[src/rtl/audio_level_meter.sv]
`default_nettype none
// ============================================================================
// Module      : audio_level_meter
// Description : Decimated loudness envelope for a signed PCM stream. For each
//               accepted sample an FSM optionally removes DC, takes the
//               magnitude and tracks the window peak. At window end an
//               instant-attack / exponential-decay envelope is updated and
//               published as an unsigned level with a one-cycle valid pulse.
// Options     : define DC_BLOCK_EN to build the DC tracker; without it the
//               DC state is still traversed but passes the sample through.
// Revision    : 1.0 - initial release
// ============================================================================
module audio_level_meter #(
  parameter int SAMPLE_DEPTH = 16,
  parameter int DECIMATE     = 400,
  parameter int DC_SHIFT     = 10,
  parameter int DECAY_SHIFT  = 4,
  parameter int LEVEL_DEPTH  = 8
) (
  input  logic                           clk,
  input  logic                           rst,
  input  logic signed [SAMPLE_DEPTH-1:0] sample_in,
  input  logic                           sample_strobe,
  input  logic                           clear_flags,
  output logic                           busy,
  output logic        [LEVEL_DEPTH-1:0]  level,
  output logic                           level_valid,
  output logic                           clip,
  output logic                           overrun
);

  localparam int MAG_W = SAMPLE_DEPTH - 1;
  localparam int CNT_W = $clog2(DECIMATE);
  localparam logic [CNT_W-1:0] CNT_LAST = CNT_W'(DECIMATE - 1);
  localparam logic signed [SAMPLE_DEPTH-1:0] S_MAX = {1'b0, {(SAMPLE_DEPTH-1){1'b1}}};
  localparam logic signed [SAMPLE_DEPTH-1:0] S_MIN = {1'b1, {(SAMPLE_DEPTH-1){1'b0}}};
  localparam logic [MAG_W-1:0] MAG_MAX = {MAG_W{1'b1}};

  // Elaboration-time parameter legality checks
  if (DECIMATE < 2) begin : g_bad_decimate
    $error("audio_level_meter: DECIMATE must be at least 2");
  end
  if (LEVEL_DEPTH > SAMPLE_DEPTH - 1) begin : g_bad_level_depth
    $error("audio_level_meter: LEVEL_DEPTH must not exceed SAMPLE_DEPTH-1");
  end
  if (DC_SHIFT < 1) begin : g_bad_dc_shift
    $error("audio_level_meter: DC_SHIFT must be at least 1");
  end

  typedef enum logic [2:0] {
    S_IDLE = 3'd0,
    S_DC   = 3'd1,
    S_MAG  = 3'd2,
    S_PEAK = 3'd3,
    S_ENV  = 3'd4
  } state_t;

  state_t                          state_q, state_d;
  logic signed [SAMPLE_DEPTH-1:0]  sample_q, sample_d;
  logic signed [SAMPLE_DEPTH-1:0]  ac_q, ac_d;
  logic        [MAG_W-1:0]         mag_q, mag_d;
  logic        [MAG_W-1:0]         win_max_q, win_max_d;
  logic        [CNT_W-1:0]         win_cnt_q, win_cnt_d;
  logic        [MAG_W-1:0]         env_q, env_d;
  logic        [LEVEL_DEPTH-1:0]   level_q, level_d;
  logic                            level_valid_q, level_valid_d;
  logic                            clip_q, clip_d;
  logic                            overrun_q, overrun_d;

  logic        [MAG_W-1:0]         env_shr;
  logic        [MAG_W-1:0]         env_decay;
  logic        [MAG_W-1:0]         env_next;

`ifdef DC_BLOCK_EN
  localparam int ACC_W = SAMPLE_DEPTH + DC_SHIFT;

  logic signed [ACC_W-1:0]         dc_acc_q, dc_acc_d;
  logic signed [SAMPLE_DEPTH-1:0]  dc_est;
  logic signed [SAMPLE_DEPTH:0]    dc_diff;
  logic signed [ACC_W:0]           acc_sum;
  logic                            ac_ovf;
  logic                            acc_ovf;
  logic signed [SAMPLE_DEPTH-1:0]  ac_sat;
  logic signed [ACC_W-1:0]         acc_sat;

  // DC estimate is the accumulator's integer part; differences are formed one
  // bit wider and saturated back so no path can wrap
  assign dc_est  = dc_acc_q[ACC_W-1:DC_SHIFT];
  assign dc_diff = {sample_q[SAMPLE_DEPTH-1], sample_q} - {dc_est[SAMPLE_DEPTH-1], dc_est};
  assign acc_sum = {dc_acc_q[ACC_W-1], dc_acc_q} + {{DC_SHIFT{dc_diff[SAMPLE_DEPTH]}}, dc_diff};
  assign ac_ovf  = dc_diff[SAMPLE_DEPTH] ^ dc_diff[SAMPLE_DEPTH-1];
  assign acc_ovf = acc_sum[ACC_W] ^ acc_sum[ACC_W-1];
  assign ac_sat  = ac_ovf ? (dc_diff[SAMPLE_DEPTH] ? S_MIN : S_MAX) : dc_diff[SAMPLE_DEPTH-1:0];
  assign acc_sat = acc_ovf ? (acc_sum[ACC_W] ? {1'b1, {(ACC_W-1){1'b0}}} : {1'b0, {(ACC_W-1){1'b1}}})
                           : acc_sum[ACC_W-1:0];
`endif

  // Envelope decay step is at least one code so the envelope always reaches 0
  assign env_shr   = env_q >> DECAY_SHIFT;
  assign env_decay = (env_shr == '0) ? MAG_W'(1) : env_shr;
  assign env_next  = (win_max_q >= env_q) ? win_max_q
                   : ((env_q <= env_decay) ? '0 : (env_q - env_decay));

  // Next-state, datapath and sticky-flag logic
  always_comb begin
    state_d       = state_q;
    sample_d      = sample_q;
    ac_d          = ac_q;
    mag_d         = mag_q;
    win_max_d     = win_max_q;
    win_cnt_d     = win_cnt_q;
    env_d         = env_q;
    level_d       = level_q;
    level_valid_d = 1'b0;
    clip_d        = clip_q;
    overrun_d     = overrun_q;
`ifdef DC_BLOCK_EN
    dc_acc_d      = dc_acc_q;
`endif

    // Clear first so any set event in the same cycle takes priority
    if (clear_flags) begin
      clip_d    = 1'b0;
      overrun_d = 1'b0;
    end
    if (sample_strobe && (state_q != S_IDLE)) begin
      overrun_d = 1'b1;
    end

    case (state_q)
      S_IDLE: begin
        if (sample_strobe) begin
          sample_d = sample_in;
          if ((sample_in == S_MAX) || (sample_in == S_MIN)) begin
            clip_d = 1'b1;
          end
          state_d = S_DC;
        end
      end
      S_DC: begin
`ifdef DC_BLOCK_EN
        ac_d     = ac_sat;
        dc_acc_d = acc_sat;
        if (ac_ovf) begin
          clip_d = 1'b1;
        end
`else
        ac_d = sample_q;
`endif
        state_d = S_MAG;
      end
      S_MAG: begin
        if (ac_q == S_MIN) begin
          mag_d  = MAG_MAX;
          clip_d = 1'b1;
        end else if (ac_q[SAMPLE_DEPTH-1]) begin
          mag_d = ~ac_q[MAG_W-1:0] + 1'b1;
        end else begin
          mag_d = ac_q[MAG_W-1:0];
        end
        state_d = S_PEAK;
      end
      S_PEAK: begin
        if (mag_q > win_max_q) begin
          win_max_d = mag_q;
        end
        if (win_cnt_q == CNT_LAST) begin
          state_d = S_ENV;
        end else begin
          win_cnt_d = win_cnt_q + 1'b1;
          state_d   = S_IDLE;
        end
      end
      S_ENV: begin
        env_d         = env_next;
        level_d       = env_next[SAMPLE_DEPTH-2 -: LEVEL_DEPTH];
        level_valid_d = 1'b1;
        win_max_d     = '0;
        win_cnt_d     = '0;
        state_d       = S_IDLE;
      end
      default: begin
        state_d = S_IDLE;
      end
    endcase
  end

  // State and datapath registers with synchronous reset
  always_ff @(posedge clk) begin
    if (rst) begin
      state_q       <= S_IDLE;
      sample_q      <= '0;
      ac_q          <= '0;
      mag_q         <= '0;
      win_max_q     <= '0;
      win_cnt_q     <= '0;
      env_q         <= '0;
      level_q       <= '0;
      level_valid_q <= 1'b0;
      clip_q        <= 1'b0;
      overrun_q     <= 1'b0;
`ifdef DC_BLOCK_EN
      dc_acc_q      <= '0;
`endif
    end else begin
      state_q       <= state_d;
      sample_q      <= sample_d;
      ac_q          <= ac_d;
      mag_q         <= mag_d;
      win_max_q     <= win_max_d;
      win_cnt_q     <= win_cnt_d;
      env_q         <= env_d;
      level_q       <= level_d;
      level_valid_q <= level_valid_d;
      clip_q        <= clip_d;
      overrun_q     <= overrun_d;
`ifdef DC_BLOCK_EN
      dc_acc_q      <= dc_acc_d;
`endif
    end
  end

  assign busy        = (state_q != S_IDLE);
  assign level       = level_q;
  assign level_valid = level_valid_q;
  assign clip        = clip_q;
  assign overrun     = overrun_q;

endmodule
`default_nettype wire

[config.mk]
export PLATFORM = ihp-sg13g2
export DESIGN_NAME = audio_level_meter
export DESIGN_NICKNAME = d
export VERILOG_FILES = /design/src/rtl/audio_level_meter.sv
export SDC_FILE = /design/constraint.sdc
export NUM_CORES = 1
export LEC_CHECK = 0
export BUFFER_PORTS_ARGS = -buffer_cell sg13g2_buf_2
export CAP_MARGIN = 20
export CORE_MARGIN = 20
export CORE_UTILIZATION = 50
export CTS_CLUSTER_SIZE = 6
export DETAILED_ROUTE_END_ITERATION = 8
export PLACE_DENSITY = 0.71
export REMOVE_ABC_BUFFERS = 1
export SYNTH_ARGS = -nofsm -noshare
export SYNTH_HDL_FRONTEND = slang
export SYNTH_SLANG_ARGS = --single-unit
[constraint.sdc]
create_clock -name clk -period 1.52 [get_ports clk]
set_input_delay 0.076 -clock clk [delete_from_list [all_inputs] [get_ports clk]]
set_output_delay 0.076 -clock clk [all_outputs]
set_load 0.05 [all_outputs]
Word level (Yosys, flattened, before mapping)
Cells that the tools add are included.

Register bits after elaboration: 100. Input bits: 20.

$add $sub $neg: 3. Magnitude comparators: 3. Equality and inequality tests: 11. Multiplexer cells: 20. Bitwise operators: 1. Reductions and logical operators: 10.

Operator list (number): $mux 15 (5); $eq 16x16->1 const B (3); $pmux 15 s2 (1); $pmux 9 s2 (1); $add 15x1->15 const B (1); $ge 15x15->1 (1); $gt 15x15->1 (1); $le 15x11->1 (1); $logic_not 15->1 (1); $not 15->15 (1); $sub 15x11->15 (1); $pmux 3 s4 (1); $mux 11 (1); $add 9x1->9 const B (1); $eq 9x9->1 const B (1); $mux 9 (1); $mux 1 (7); $eq 3x2->1 const B (2); $mux 3 (2); $ne 2x2->1 const B (3); $reduce_and 2->1 (3); $reduce_bool 2->1 (2); $eq 3x1->1 const B (1); $eq 3x3->1 const B (1); other kinds (5) (5).

Logic depth before layout (Yosys ltp)
Gate-level depths: netlist (run 1).

Depth in word-level cells: 5. Mapped depth: 12. Mapped depth without buffers: 9.

Worst setup path before layout (run 1)
Ideal clock, no wire load.

Path type: reg-to-reg. Start point: register env_q[8]. End point: register env_q[13]. Library setup time: 0.127 ns. Arrival: 1.363 ns. Path slack: 0.031 ns. Stages on the path, launching flop included: 11. Buffers on the path: 1. Clock period less this slack: 1.489 ns. Path through: dfrbpq_1 buf_2 nor4_2 nand3_1 a221oi_1 a221oi_1 o21ai_1 nand3_1 nor2_1 mux2_1 o21ai_1.

Word-level cells in the longest chain between the ends: 5. Elaborated cells between the ends (all ways): 7. Classes of those cells: add/sub (1); order compare (2); mux (3); reduce/logical (1).

Ends and longest elaborated chain: start: declaration (RTL line 64) `logic [MAG_W-1:0] env_q, env_d;`; start signal: assignment (RTL line 212) `env_q <= env_d;`; $logic_not 15->1 (RTL line 100) `assign env_decay = (env_shr == '0) ? MAG_W'(1) : env_shr;`; $mux 11 (RTL line 100); $sub 15x11->15 / $le 15x11->1 (equally long branches) (RTL line 102) `: ((env_q <= env_decay) ? '0 : (env_q - env_decay));`; $mux 15 (RTL line 102); $mux 15 * (RTL line 101) `assign env_next = (win_max_q >= env_q) ? win_max_q`.

Mark *: on every way between the ends. The rest lies on a longest branch, timed or not. A chain may end at the register's enable or synchronous reset.

Worst setup path in the final report (run 1)
Start point: register env_q[5]. End point: register env_q[10].

The elaborated chain is that of the path after synthesis.

==> results of run 1 <==
critical path: cells and delay by family (launching register included):
| family | cells | cell delay (ns) |
|---|---|---|
| flip-flops | 1 | 0.22 |
| multiplexers | 1 | 0.18 |
| buffers and inverters | 3 | 0.26 |
| AND/OR/NAND/NOR | 6 | 0.60 |
| AO/OA/AOI/OAI | 2 | 0.29 |
state kept, by name (all words and copies together) (netlist names):
name / flops
ac_q: 16
state_q: 3
win_max_q: 15
overrun: 1
mag_q: 15
sample_q: 16
win_cnt_q: 9
clip: 1
level_valid: 1
env_q: 15
worst max-delay path by stage:
stage | startpoint | end | slack, ns | cells after the start
finish | env_q[5]$_SDFFE_PP0P_ | env_q[10]$_SDFFE_PP0P_ | -0.15 | 12
global route | env_q[5]$_SDFFE_PP0P_ | env_q[10]$_SDFFE_PP0P_ | -0.24 | 12
CTS | env_q[5]$_SDFFE_PP0P_ | env_q[9]$_SDFFE_PP0P_ | -0.09 | 9
detailed placement | env_q[5]$_SDFFE_PP0P_ | env_q[13]$_SDFFE_PP0P_ | -0.14 | 10
global placement | env_q[12]$_SDFFE_PP0P_ | env_q[13]$_SDFFE_PP0P_ | -0.13 | 9
floorplan | win_max_q[13]$_SDFFE_PP0P_ | win_max_q[0]$_SDFFE_PP0P_ | -0.23 | 8
layer usage:
layer,track usage,part of all wire
Metal2,0.240,0.56
Metal3,0.112,0.37
Metal4,0.00522,0.072
Metal5,0,0.00014
cell usage in the layout (no fill, tap or decap), drive strengths merged, types with 17 or more instances in the layout:
| cell type | n |
|---|---|
| a21oi | 66 |
| o21ai | 36 |
| nor3 | 23 |
| nor2 | 71 |
| nand3 | 20 |
| inv | 51 |
| dfrbpq | 92 |
| xnor2 | 17 |
| nand2b | 42 |
| nor2b | 17 |
| xor2 | 20 |
| buf | 220 |
| tiehi | 92 |
| a221oi | 26 |
| a22oi | 23 |
| dlygate4sd3 | 19 |
| nand2 | 111 |
layout make-up:
class,count,share of cell area
Sequential cell,92,0.327
Clock buffer,17,0.0540
Multi-Input combinational cell,552,0.400
Tie cell,92,0.0481
Clock inverter,4,0.00157
Inverter,47,0.0199
Timing Repair Buffer,222,0.149
where the power goes:
part           internal, uW  switching [uW]  total [uW]
registers              3400            39.6        3440
logic                   217             277         494
clock network          1580             737        2320
total                  5190            1050        6250
cell families after synthesis:
group,count (synthesis)
and+or+nand+nor,342
AOI/OAI and AO/OA,157
buffers and inverters,109
DFF,92
xor gates and xnor gates,37
muxes,16
other,1
what timing repair did:
| item | 4_1_cts | 5_1_grt |
|---|---|---|
| setup buffers | 29 | 26 |
| pin swaps | 32 | 38 |
| setup endpoints to repair | 43 | 46 |
| hold buffers | 19 | 0 |
| hold endpoints to repair | 19 | 0 |
| gates resized for setup | 29 | 53 |
stage by stage:
stage	cells	hold WS, ns	setup slack (ns)	utilization	area, um^2
3_5_place_dp	934	0.259	-0.142	0.591	12100
4_1_cts	1002	0.0524	-0.0903	0.661	13500
2_1_floorplan	783	0.129	-0.234	-	10800
3_3_place_gp	934	0.260	-0.127	0.591	12100
5_1_grt	1026	0.0590	-0.238	0.680	13900
6_report	1026	0.0849	-0.149	0.680	13900
==> results.tsv, run 1 <==
stage	metric	value	unit
clock_tree	cts_tree	built	
clock_tree	clkLatencyLatePin	0.30	ns
final_layout	n_antenna_cell	0	
synth	synth_top_area_frac	0.422	
timing	rsz0062_at_grt	true	
job	maxCapViolCount	0	
critical_path	slowest_delay	0.22	ns
synth	netlist.top_cell.by_area	dfrbpq_1	
critical_path	cp.arrival	1.85	ns
floorplanning	ioPinCount	32	
detailed_routing	routed_wl	21800	um
status	violations	max-fanout violations, negative setup slack	
timing	worstMarginPinSlew	0.307	ns
global_route	grtUsageTotal	0.0854	
critical_path	cp_max_fo	6	
global_route	grt_max_degree	17	
hold_path	hold_path.class	input port to register	
clock_tree	htreeDepth	4	
clock_tree	path_clk_slew	0.03	ns
final_layout	multi_input_area	5550	um^2
detailed_routing	dr.pass1.iters	4	
floorplanning	fp.dieW	186	um
final_layout	drive_gt1_frac	0.143	
synth	yosysMostFrequentCell	nand2_1	
clock_tree	cts_buffer_depth	2	
detailed_routing	wire_per_inst	21.3	um
final_layout	ff_latch_area	4540	um^2
synth	syn_area	10700	um^2
detailed_routing	vias_per_cell	5.77	
critical_path	slowest_stage	dfrbpq_2	
synth	synth_xor_area_frac	0.0503	
timing	fin_crit	1.67	ns
synth	syn_inst	754	
synth	synth-main-ff-cell	dfrbpq_1	
clock_tree	cts_num_sinks	92	
pwr	leakagePower	0.500	uW
timing	setup_viol	34	
synth	synth_compound_area_frac	0.153	
global_route	grt_pass1_vias	5645	
critical_path	critical_path_class	register to register	
pwr	peakVddDrop	5810	uV
timing	slew_headroom	0.878	
synth	synthMuxAreaShare	0.0272	
critical_path	cp-end-kind	register	
critical_path	r2r_slack	-0.15	ns
timing	fmax	0.599	GHz
floorplanning	num_tap_cells	0	
synth	synth_comb_area_leader	simple AND/OR/NAND/NOR gates	
critical_path	cp-start-kind	register	
status	outcome	finished, violations left	
placement	gp_congestion	0.496	
placement	port_buffers	31	
timing	drv_slew	0	
detailed_routing	drtIter0Drc	472	
synth	ys_ff_latch	92	
pwr	p_per_area	451	nW/um^2
critical_path	r2r_start	env_q[5]$_SDFFE_PP0P_	
synth	yosysSeqAreaShare	0.422	
hold_path	min_path_cells	4	
timing	min_period_over_period	1.10	
floorplanning	core_area	20400	um^2
floorplanning	initial_core_util	0.523	
global_route	antenna_found_initial	0	
clock_tree	numCtsBuffers	17	
synth	synth.area.top_cells	dfrbpq_1 (42%), nand2_1 (7.5%), a21oi_1 (5.6%), nor2_1 (4.8%), nand2b_1 (3.6%)	
critical_path	r2r-end	env_q[10]$_SDFFE_PP0P_	
detailed_routing	wl_metal2	12200	um
hold_path	holdPathEnd	overrun$_SDFFE_PP0P_	
detailed_routing	antenna_left	0	
timing	fin_skew	0.00623	ns
final_layout	fillers	989	
timing	finalSetupTns	-1.52	ns
synth	syn-mean-instance-area	14.2	um^2
global_route	grt_pass1_wl	34200	um
placement	dp_hpwl	16000	um
final_layout	syn2layout_area_growth	29.9	%
detailed_routing	route.metal3.wl	8020	um
floorplanning	dieArea	34600	um^2
detailed_routing	wl_metal4	1570	um
critical_path	path_cells	buf_8 -> nor2b_1 -> nor3_1 -> a221oi_1 -> a221oi_1 -> or2_1 -> buf_2 -> buf_1 -> nand3_1 -> nand3_1 -> mux2_1 -> nand2_2	
synth	synthTopCellsByCount	nand2_1 (111), dfrbpq_1 (92), nor2_1 (70)	
critical_path	reg2regPathDepth	12	
floorplanning	rows	37	
synth	synth_cell_types	35	
global_route	grt.overflow.total	0	
floorplanning	die_h	186	um
critical_path	cp.required	1.70	ns
timing	final_hold_viol_count	0	
pwr	finalPower	6250	uW
clock_tree	root_buffer	buf_8	
timing	setup_ws	-0.149	ns
hold_path	hold_start	clear_flags	
detailed_routing	vias	5916	
synth	yosys_warnings	1	
final_layout	nNetsFinal	1044	
detailed_routing	drc_errors	0	
timing	drv_fanout	1	
synth	synth-simple-area-share	0.276	
No activity file was read; power rests on OpenSTA's default activity.
==> run 2: changes to the inputs <==
- CORE_ASPECT_RATIO: unset -> 1.25
- PLACE_DENSITY: 0.71 -> 0.69
- clock period: 1.52 -> 1.7 ns (I/O delays scaled with it)
==> run 2 against run 1 <==
Against the previous run:
- the flow finishes with violations (max-fanout violations)
- routed wire length fell by 4.0%
- die area rose by 0.21%
- final cell count fell by 6.0%
- highest routed layer unchanged
==> results.tsv, run 2 (same netlist as run 1, synthesis figures left out) <==
stage	metric	value	unit	change
timing	worstMarginPinSlew	0.282	ns	was 0.307 ns
final_layout	nNetsFinal	982		was 1044
clock_tree	cts_num_sinks	92		unchanged
floorplanning	die_h	203	um	was 186 um
critical_path	path_cells	nor4_2 -> nand4_1 -> nor4_2 -> nand3_1 -> nor2_2 -> nand3_1 -> nor2b_2 -> buf_8 -> a221oi_1		was buf_8 -> nor2b_1 -> nor3_1 -> a221oi_1 -> a221oi_1 -> or2_1 -> buf_2 -> buf_1 -> nand3_1 -> nand3_1 -> mux2_1 -> nand2_2
critical_path	cp.arrival	1.83	ns	was 1.85 ns
timing	fin_skew	0.00720	ns	was 0.00623 ns
pwr	p_per_area	420	nW/um^2	was 451 nW/um^2
timing	rsz0062_at_grt	true		unchanged
floorplanning	ioPinCount	32		unchanged
placement	placed_area	11800	um^2	was 12100 um^2
detailed_routing	drtIter0Drc	351		was 472
timing	setup_viol	0		was 34
pwr	peakVddDrop	6270	uV	was 5810 uV
clock_tree	path_clk_slew	0.03	ns	about the same
final_layout	final_common_cell	nand2_1		was buf_1
clock_tree	cts_tree	built		unchanged
hold_path	hold_path.class	input port to register		unchanged
global_route	grtUsageTotal	0.0813		was 0.0854
hold_path	min_path_cells	5		was 4
placement	port_buffers	31		unchanged
detailed_routing	dr.pass1.iters	5		was 4
floorplanning	core_area	20700	um^2	was 20400 um^2
critical_path	r2r-end	mag_q[4]$_SDFFE_PP0P_		was env_q[10]$_SDFFE_PP0P_
floorplanning	dieArea	34700	um^2	was 34600 um^2
clock_tree	htreeDepth	4		unchanged
clock_tree	cts_buffer_depth	2		unchanged
global_route	grt.overflow.total	0		unchanged
timing	finalSetupTns	0	ns	was -1.52 ns
pwr	finalPower	5570	uW	was 6250 uW
detailed_routing	vias	5691		was 5916
critical_path	r2r_slack	0.01	ns	was -0.15 ns
critical_path	cp-end-kind	register		unchanged
timing	fmax	0.592	GHz	was 0.599 GHz
floorplanning	rows	42		was 37
critical_path	cp.required	1.85	ns	was 1.70 ns
final_layout	syn2layout_area_growth	24.0	%	was 29.9%
timing	min_period_over_period	0.993		was 1.10
final_layout	n_antenna_cell	0		unchanged
hold_path	holdPathEnd	clip$_SDFF_PP0_		was overrun$_SDFFE_PP0P_
global_route	antenna_found_initial	0		unchanged
detailed_routing	route.metal3.wl	7370	um	was 8020 um
status	outcome	finished, violations left		unchanged
placement	dp_hpwl	16300	um	was 16000 um
timing	fin_crit	1.69	ns	was 1.67 ns
floorplanning	num_tap_cells	0		unchanged
placement	gp_congestion	0.532		was 0.496
clock_tree	numCtsBuffers	17		unchanged
status	violations	max-fanout violations		was max-fanout violations, negative setup slack
job	maxCapViolCount	0		unchanged
timing	slew_headroom	0.887		was 0.878
final_layout	stdcell_area	13200	um^2	was 13900 um^2
detailed_routing	wl_metal2	12000	um	was 12200 um
critical_path	cp_max_fo	7		was 6
timing	hold_ws	0.146	ns	was 0.0849 ns
final_layout	top_regs	ac_q x16, sample_q x16		unchanged
final_layout	layout_common_cells	nand2_1 (110), tiehi (92), buf_1 (91), dfrbpq_1 (77), nor2_1 (65)		was buf_1 (136), nand2_1 (104), tiehi (92), dfrbpq_1 (74), nor2_1 (64)
critical_path	reg2regPathDepth	9		was 12
global_route	grt_pass1_wl	32700	um	was 34200 um
detailed_routing	antenna_left	0		unchanged
clock_tree	clkLatencyLatePin	0.30	ns	about the same
floorplanning	initial_core_util	0.517		was 0.523
placement	dp_slack	-0.0361	ns	was -0.142 ns
critical_path	critical_path_class	register to register		unchanged
hold_path	hold_start	clear_flags		unchanged
timing	drv_slew	0		unchanged
timing	setup_ws	0.0121	ns	was -0.149 ns
detailed_routing	wire_per_inst	21.7	um	was 21.3 um
final_layout	drive_gt1_frac	0.110		was 0.143
clock_tree	root_buffer	buf_8		unchanged
critical_path	r2r_start	ac_q[0]$_SDFFE_PP0P_		was env_q[5]$_SDFFE_PP0P_
critical_path	slowest_delay	0.21	ns	was 0.22 ns
detailed_routing	drc_errors	0		unchanged
detailed_routing	wl_metal4	1620	um	was 1570 um
timing	drv_fanout	1		unchanged
critical_path	cp-start-kind	register		unchanged
global_route	grt_max_degree	17		unchanged
detailed_routing	vias_per_cell	5.90		was 5.77
critical_path	slowest_stage	nand4_1		was dfrbpq_2
floorplanning	fp.dieW	171	um	was 186 um
pwr	leakagePower	0.536	uW	was 0.500 uW
detailed_routing	routed_wl	21000	um	was 21800 um
global_route	grt_pass1_vias	5263		was 5645
timing	final_hold_viol_count	0		unchanged
-- run 2: cell types whose count changed in the layout (fill, tap and decap cells not counted), sizes merged --
cell and change:
buf -62
-- run 2: cell type report --
cell class | instances | area [um^2]
clock inverters | 4 | 21.8
flip-flops and latches | 92 | 4530
clock buffers | 17 | 749
repair buffers | 160 | 1530
fillers | 1078 | 7410
tie cells | 92 | 668
inverters | 47 | 256
multi-input cells | 552 | 5480
-- run 2: repair_timing --
item | in CTS | in global routing
setup buffers | 2 | 25
gates cloned | 0 | 0
hold buffers | 19 | 0
endpoints found under the hold margin | 18 | 0
setup endpoints to repair | 11 | 36
pin swaps | 3 | 31
gates resized for setup | 1 | 45
-- run 2: metrics by stage --
step / instances / util
3_5_place_dp: 897 / 0.570
3_3_place_gp: 897 / 0.570
4_1_cts: 939 / 0.623
2_1_floorplan: 783 / -
5_1_grt: 964 / 0.641
6_report: 964 / 0.641
-- run 2: metal layers --
metal	vias up	part of all wire	global-route usage
Metal1	2960	-	-
Metal2	2489	0.57	0.233
Metal3	238	0.35	0.0989
Metal4	4	0.077	0.00880
Metal5	-	0.000048	0
-- run 2: critical path, delay by kind of cell (launching register included) --
kind / cells / cell delay (ns)
and+or+nand+nor: 7 / 1.12
buffers and inverters: 1 / 0.11
DFF: 1 / 0.19
AOI/OAI and AO/OA: 1 / 0.13
-- run 2: report_power, final --
part	internal, uW	switching, uW	total, uW
clock network	1410	650	2060
registers	3040	36.2	3070
logic	186	244	430
-- run 2: worst max-delay path by stage --
stage                                     end  slack (ns)                        from  cells past startpoint
floorplan           win_max_q[0]$_SDFFE_PP0P_       -0.05  win_max_q[13]$_SDFFE_PP0P_                      8
global placement        env_q[9]$_SDFFE_PP0P_        0.03      env_q[12]$_SDFFE_PP0P_                     12
detailed placement  win_max_q[2]$_SDFFE_PP0P_       -0.04       mag_q[1]$_SDFFE_PP0P_                     11
CTS                     env_q[9]$_SDFFE_PP0P_       0.006       env_q[5]$_SDFFE_PP0P_                      9
global route            mag_q[4]$_SDFFE_PP0P_        -0.1        ac_q[0]$_SDFFE_PP0P_                      9
finish                  mag_q[4]$_SDFFE_PP0P_        0.01        ac_q[0]$_SDFFE_PP0P_                      9
==> run 3: changes to the inputs <==
- BUFFER_PORTS_ARGS: -buffer_cell sg13g2_buf_2 -> -buffer_cell sg13g2_buf_4
==> run 3 against run 2 <==
Against the previous run:
- the flow still finishes with violations (max-fanout violations)
- routed wire length fell by 2.5%
- critical endpoint is now mag_q[8]$_SDFFE_PP0P_
- largest power group unchanged
- count of clock-buffer cells in the layout did not move
- critical path depth is the same
- sequential share of layout area shrank 0.41 points
==> results.tsv, run 3 (same netlist as run 1, synthesis figures left out) <==
stage	metric	value	unit	change
status	outcome	finished, violations left		unchanged
status	violations	max-fanout violations		unchanged
job	maxCapViolCount	0		unchanged
timing	setup_viol	0		unchanged
clock_tree	clkLatencyLatePin	0.29	ns	was 0.30 ns
placement	gp_congestion	0.508		was 0.532
critical_path	slowest_stage	dfrbpq_2		was nand4_1
floorplanning	ioPinCount	32		unchanged
final_layout	final_util	0.647		was 0.641
critical_path	r2r_slack	0.04	ns	was 0.01 ns
timing	fin_skew	0.00296	ns	was 0.00720 ns
timing	hold_ws	0.187	ns	was 0.146 ns
critical_path	slowest_delay	0.20	ns	was 0.21 ns
hold_path	hold_path.class	input port to register		unchanged
detailed_routing	vias	5650		was 5691
floorplanning	num_tap_cells	0		unchanged
critical_path	cp-end-kind	register		unchanged
final_layout	n_antenna_cell	0		unchanged
final_layout	final_common_cell	nand2_1		unchanged
final_layout	multi_input_area	5450	um^2	was 5480 um^2
pwr	peakVddDrop	13800	uV	was 6270 uV
clock_tree	cts_num_sinks	92		unchanged
final_layout	top_regs	ac_q x16, sample_q x16		unchanged
timing	fmax	0.601	GHz	was 0.592 GHz
floorplanning	fp.dieW	171	um	unchanged
global_route	grt_max_degree	17		unchanged
clock_tree	htreeDepth	4		unchanged
critical_path	cp-start-kind	register		unchanged
critical_path	cp.required	1.84	ns	was 1.85 ns
placement	dp_hpwl	16100	um	was 16300 um
critical_path	path_cells	nor4_2 -> nand4_1 -> nor4_2 -> nand3_1 -> nor2_2 -> nand3_1 -> nor2b_2 -> buf_2 -> a221oi_1		was nor4_2 -> nand4_1 -> nor4_2 -> nand3_1 -> nor2_2 -> nand3_1 -> nor2b_2 -> buf_8 -> a221oi_1
detailed_routing	wire_per_inst	21.1	um	was 21.7 um
global_route	grt.overflow.total	0		unchanged
clock_tree	path_clk_slew	0.03	ns	about the same
final_layout	nNetsFinal	985		was 982
floorplanning	die_h	203	um	unchanged
final_layout	fillers	1063		was 1078
timing	fin_crit	1.66	ns	was 1.69 ns
global_route	grt_pass1_wl	32600	um	was 32700 um
clock_tree	cts_tree	built		unchanged
final_layout	layout_common_cells	nand2_1 (111), buf_1 (93), tiehi (92), dfrbpq_1 (84), nor2_1 (68)		was nand2_1 (110), tiehi (92), buf_1 (91), dfrbpq_1 (77), nor2_1 (65)
global_route	antenna_found_initial	0		unchanged
pwr	leakagePower	0.534	uW	was 0.536 uW
final_layout	ff_latch_area	4520	um^2	was 4530 um^2
detailed_routing	drtIter0Drc	317		was 351
final_layout	drive_gt1_frac	0.100		was 0.110
global_route	grtUsageTotal	0.0797		was 0.0813
timing	final_hold_viol_count	0		unchanged
critical_path	reg2regPathDepth	9		unchanged
timing	slew_headroom	0.881		was 0.887
detailed_routing	dr.pass1.iters	5		unchanged
placement	port_buffers	31		unchanged
timing	min_period_over_period	0.978		was 0.993
timing	drv_fanout	1		unchanged
detailed_routing	vias_per_cell	5.84		was 5.90
critical_path	cp.arrival	1.80	ns	was 1.83 ns
detailed_routing	drc_errors	0		unchanged
hold_path	holdPathEnd	clip$_SDFF_PP0_		unchanged
floorplanning	core_area	20700	um^2	unchanged
timing	drv_slew	0		unchanged
clock_tree	cts_buffer_depth	2		unchanged
floorplanning	dieArea	34700	um^2	unchanged
timing	rsz0062_at_grt	true		unchanged
critical_path	critical_path_class	register to register		unchanged
clock_tree	numCtsBuffers	17		unchanged
timing	worstMarginPinSlew	0.299	ns	was 0.282 ns
final_layout	syn2layout_area_growth	25.2	%	was 24.0%
floorplanning	initial_core_util	0.517		unchanged
detailed_routing	routed_wl	20400	um	was 21000 um
hold_path	min_path_cells	5		unchanged
clock_tree	root_buffer	buf_8		unchanged
pwr	p_per_area	417	nW/um^2	was 420 nW/um^2
floorplanning	rows	42		unchanged
critical_path	cp_max_fo	4		was 7
hold_path	hold_start	clear_flags		unchanged
global_route	grt_pass1_vias	5347		was 5263
critical_path	r2r_start	ac_q[3]$_SDFFE_PP0P_		was ac_q[0]$_SDFFE_PP0P_
critical_path	r2r-end	mag_q[8]$_SDFFE_PP0P_		was mag_q[4]$_SDFFE_PP0P_
detailed_routing	antenna_left	0		unchanged
==> run 3: repair_timing <==
action                     in CTS  in global routing
hold buffers                   19                  0
setup buffers                   6                 14
pin swaps                       4                 26
hold endpoints to repair       18                  0
setup endpoints to repair       7                 42
resized for setup               0                 33
==> run 3: metal layers <==
layer   vias to the layer above  GRT usage  routed length (um)
Metal1                     2976          -                   -
Metal2                     2479      0.223               11700
Metal3                      195      0.105                7490
Metal4                        0    0.00440                1260
Metal5                        -          0                   0
==> run 3: final cells by class <==
cell class / count / area share
clock buffers: 17 / 0.0561
clock inverters: 4 / 0.00163
inverters: 47 / 0.0195
multi-input cells: 552 / 0.408
flip-flops and latches: 92 / 0.338
tie cells: 92 / 0.0500
repair buffers: 163 / 0.127
==> run 3: worst max path at each step <==
stage,from,endpoint,slack [ns],cells past startpoint
after floorplan,win_max_q[13]$_SDFFE_PP0P_,win_max_q[0]$_SDFFE_PP0P_,-0.05,8
after global placement,ac_q[1]$_SDFFE_PP0P_,mag_q[2]$_SDFFE_PP0P_,0.02,9
after detailed placement,ac_q[1]$_SDFFE_PP0P_,mag_q[0]$_SDFFE_PP0P_,-0.03,9
after CTS,env_q[1]$_SDFFE_PP0P_,env_q[13]$_SDFFE_PP0P_,0.002,11
after global routing,mag_q[1]$_SDFFE_PP0P_,win_max_q[10]$_SDFFE_PP0P_,-0.04,12
final,ac_q[3]$_SDFFE_PP0P_,mag_q[8]$_SDFFE_PP0P_,0.04,9
==> run 3: worst max-delay path, delay by kind of cell, from the launching register on <==
kind	cells	cell delay [ns]
AND/OR/NAND/NOR	7	1.07
AO/OA/AOI/OAI	1	0.14
buffers and inverters	1	0.10
flip-flops	1	0.20
==> run 3: report_power, final <==
part / switching (uW) / internal (uW)
registers: 36.9 / 3030
logic: 244 / 193
clock network: 648 / 1410
==> run 3: stage by stage <==
step           setup TNS [ns]  std cells  instance area [um^2]  setup slack [ns]  total power (uW)
3_3_place_gp                0        907                 12000            0.0210              3450
4_1_cts                     0        953                 13100           0.00240              5580
3_5_place_dp           -0.174        907                 12000           -0.0332              3470
2_1_floorplan          -0.449        783                 10800           -0.0535              3320
6_report                    0        967                 13400            0.0368              5570
5_1_grt                -0.194        967                 13400           -0.0387              5740
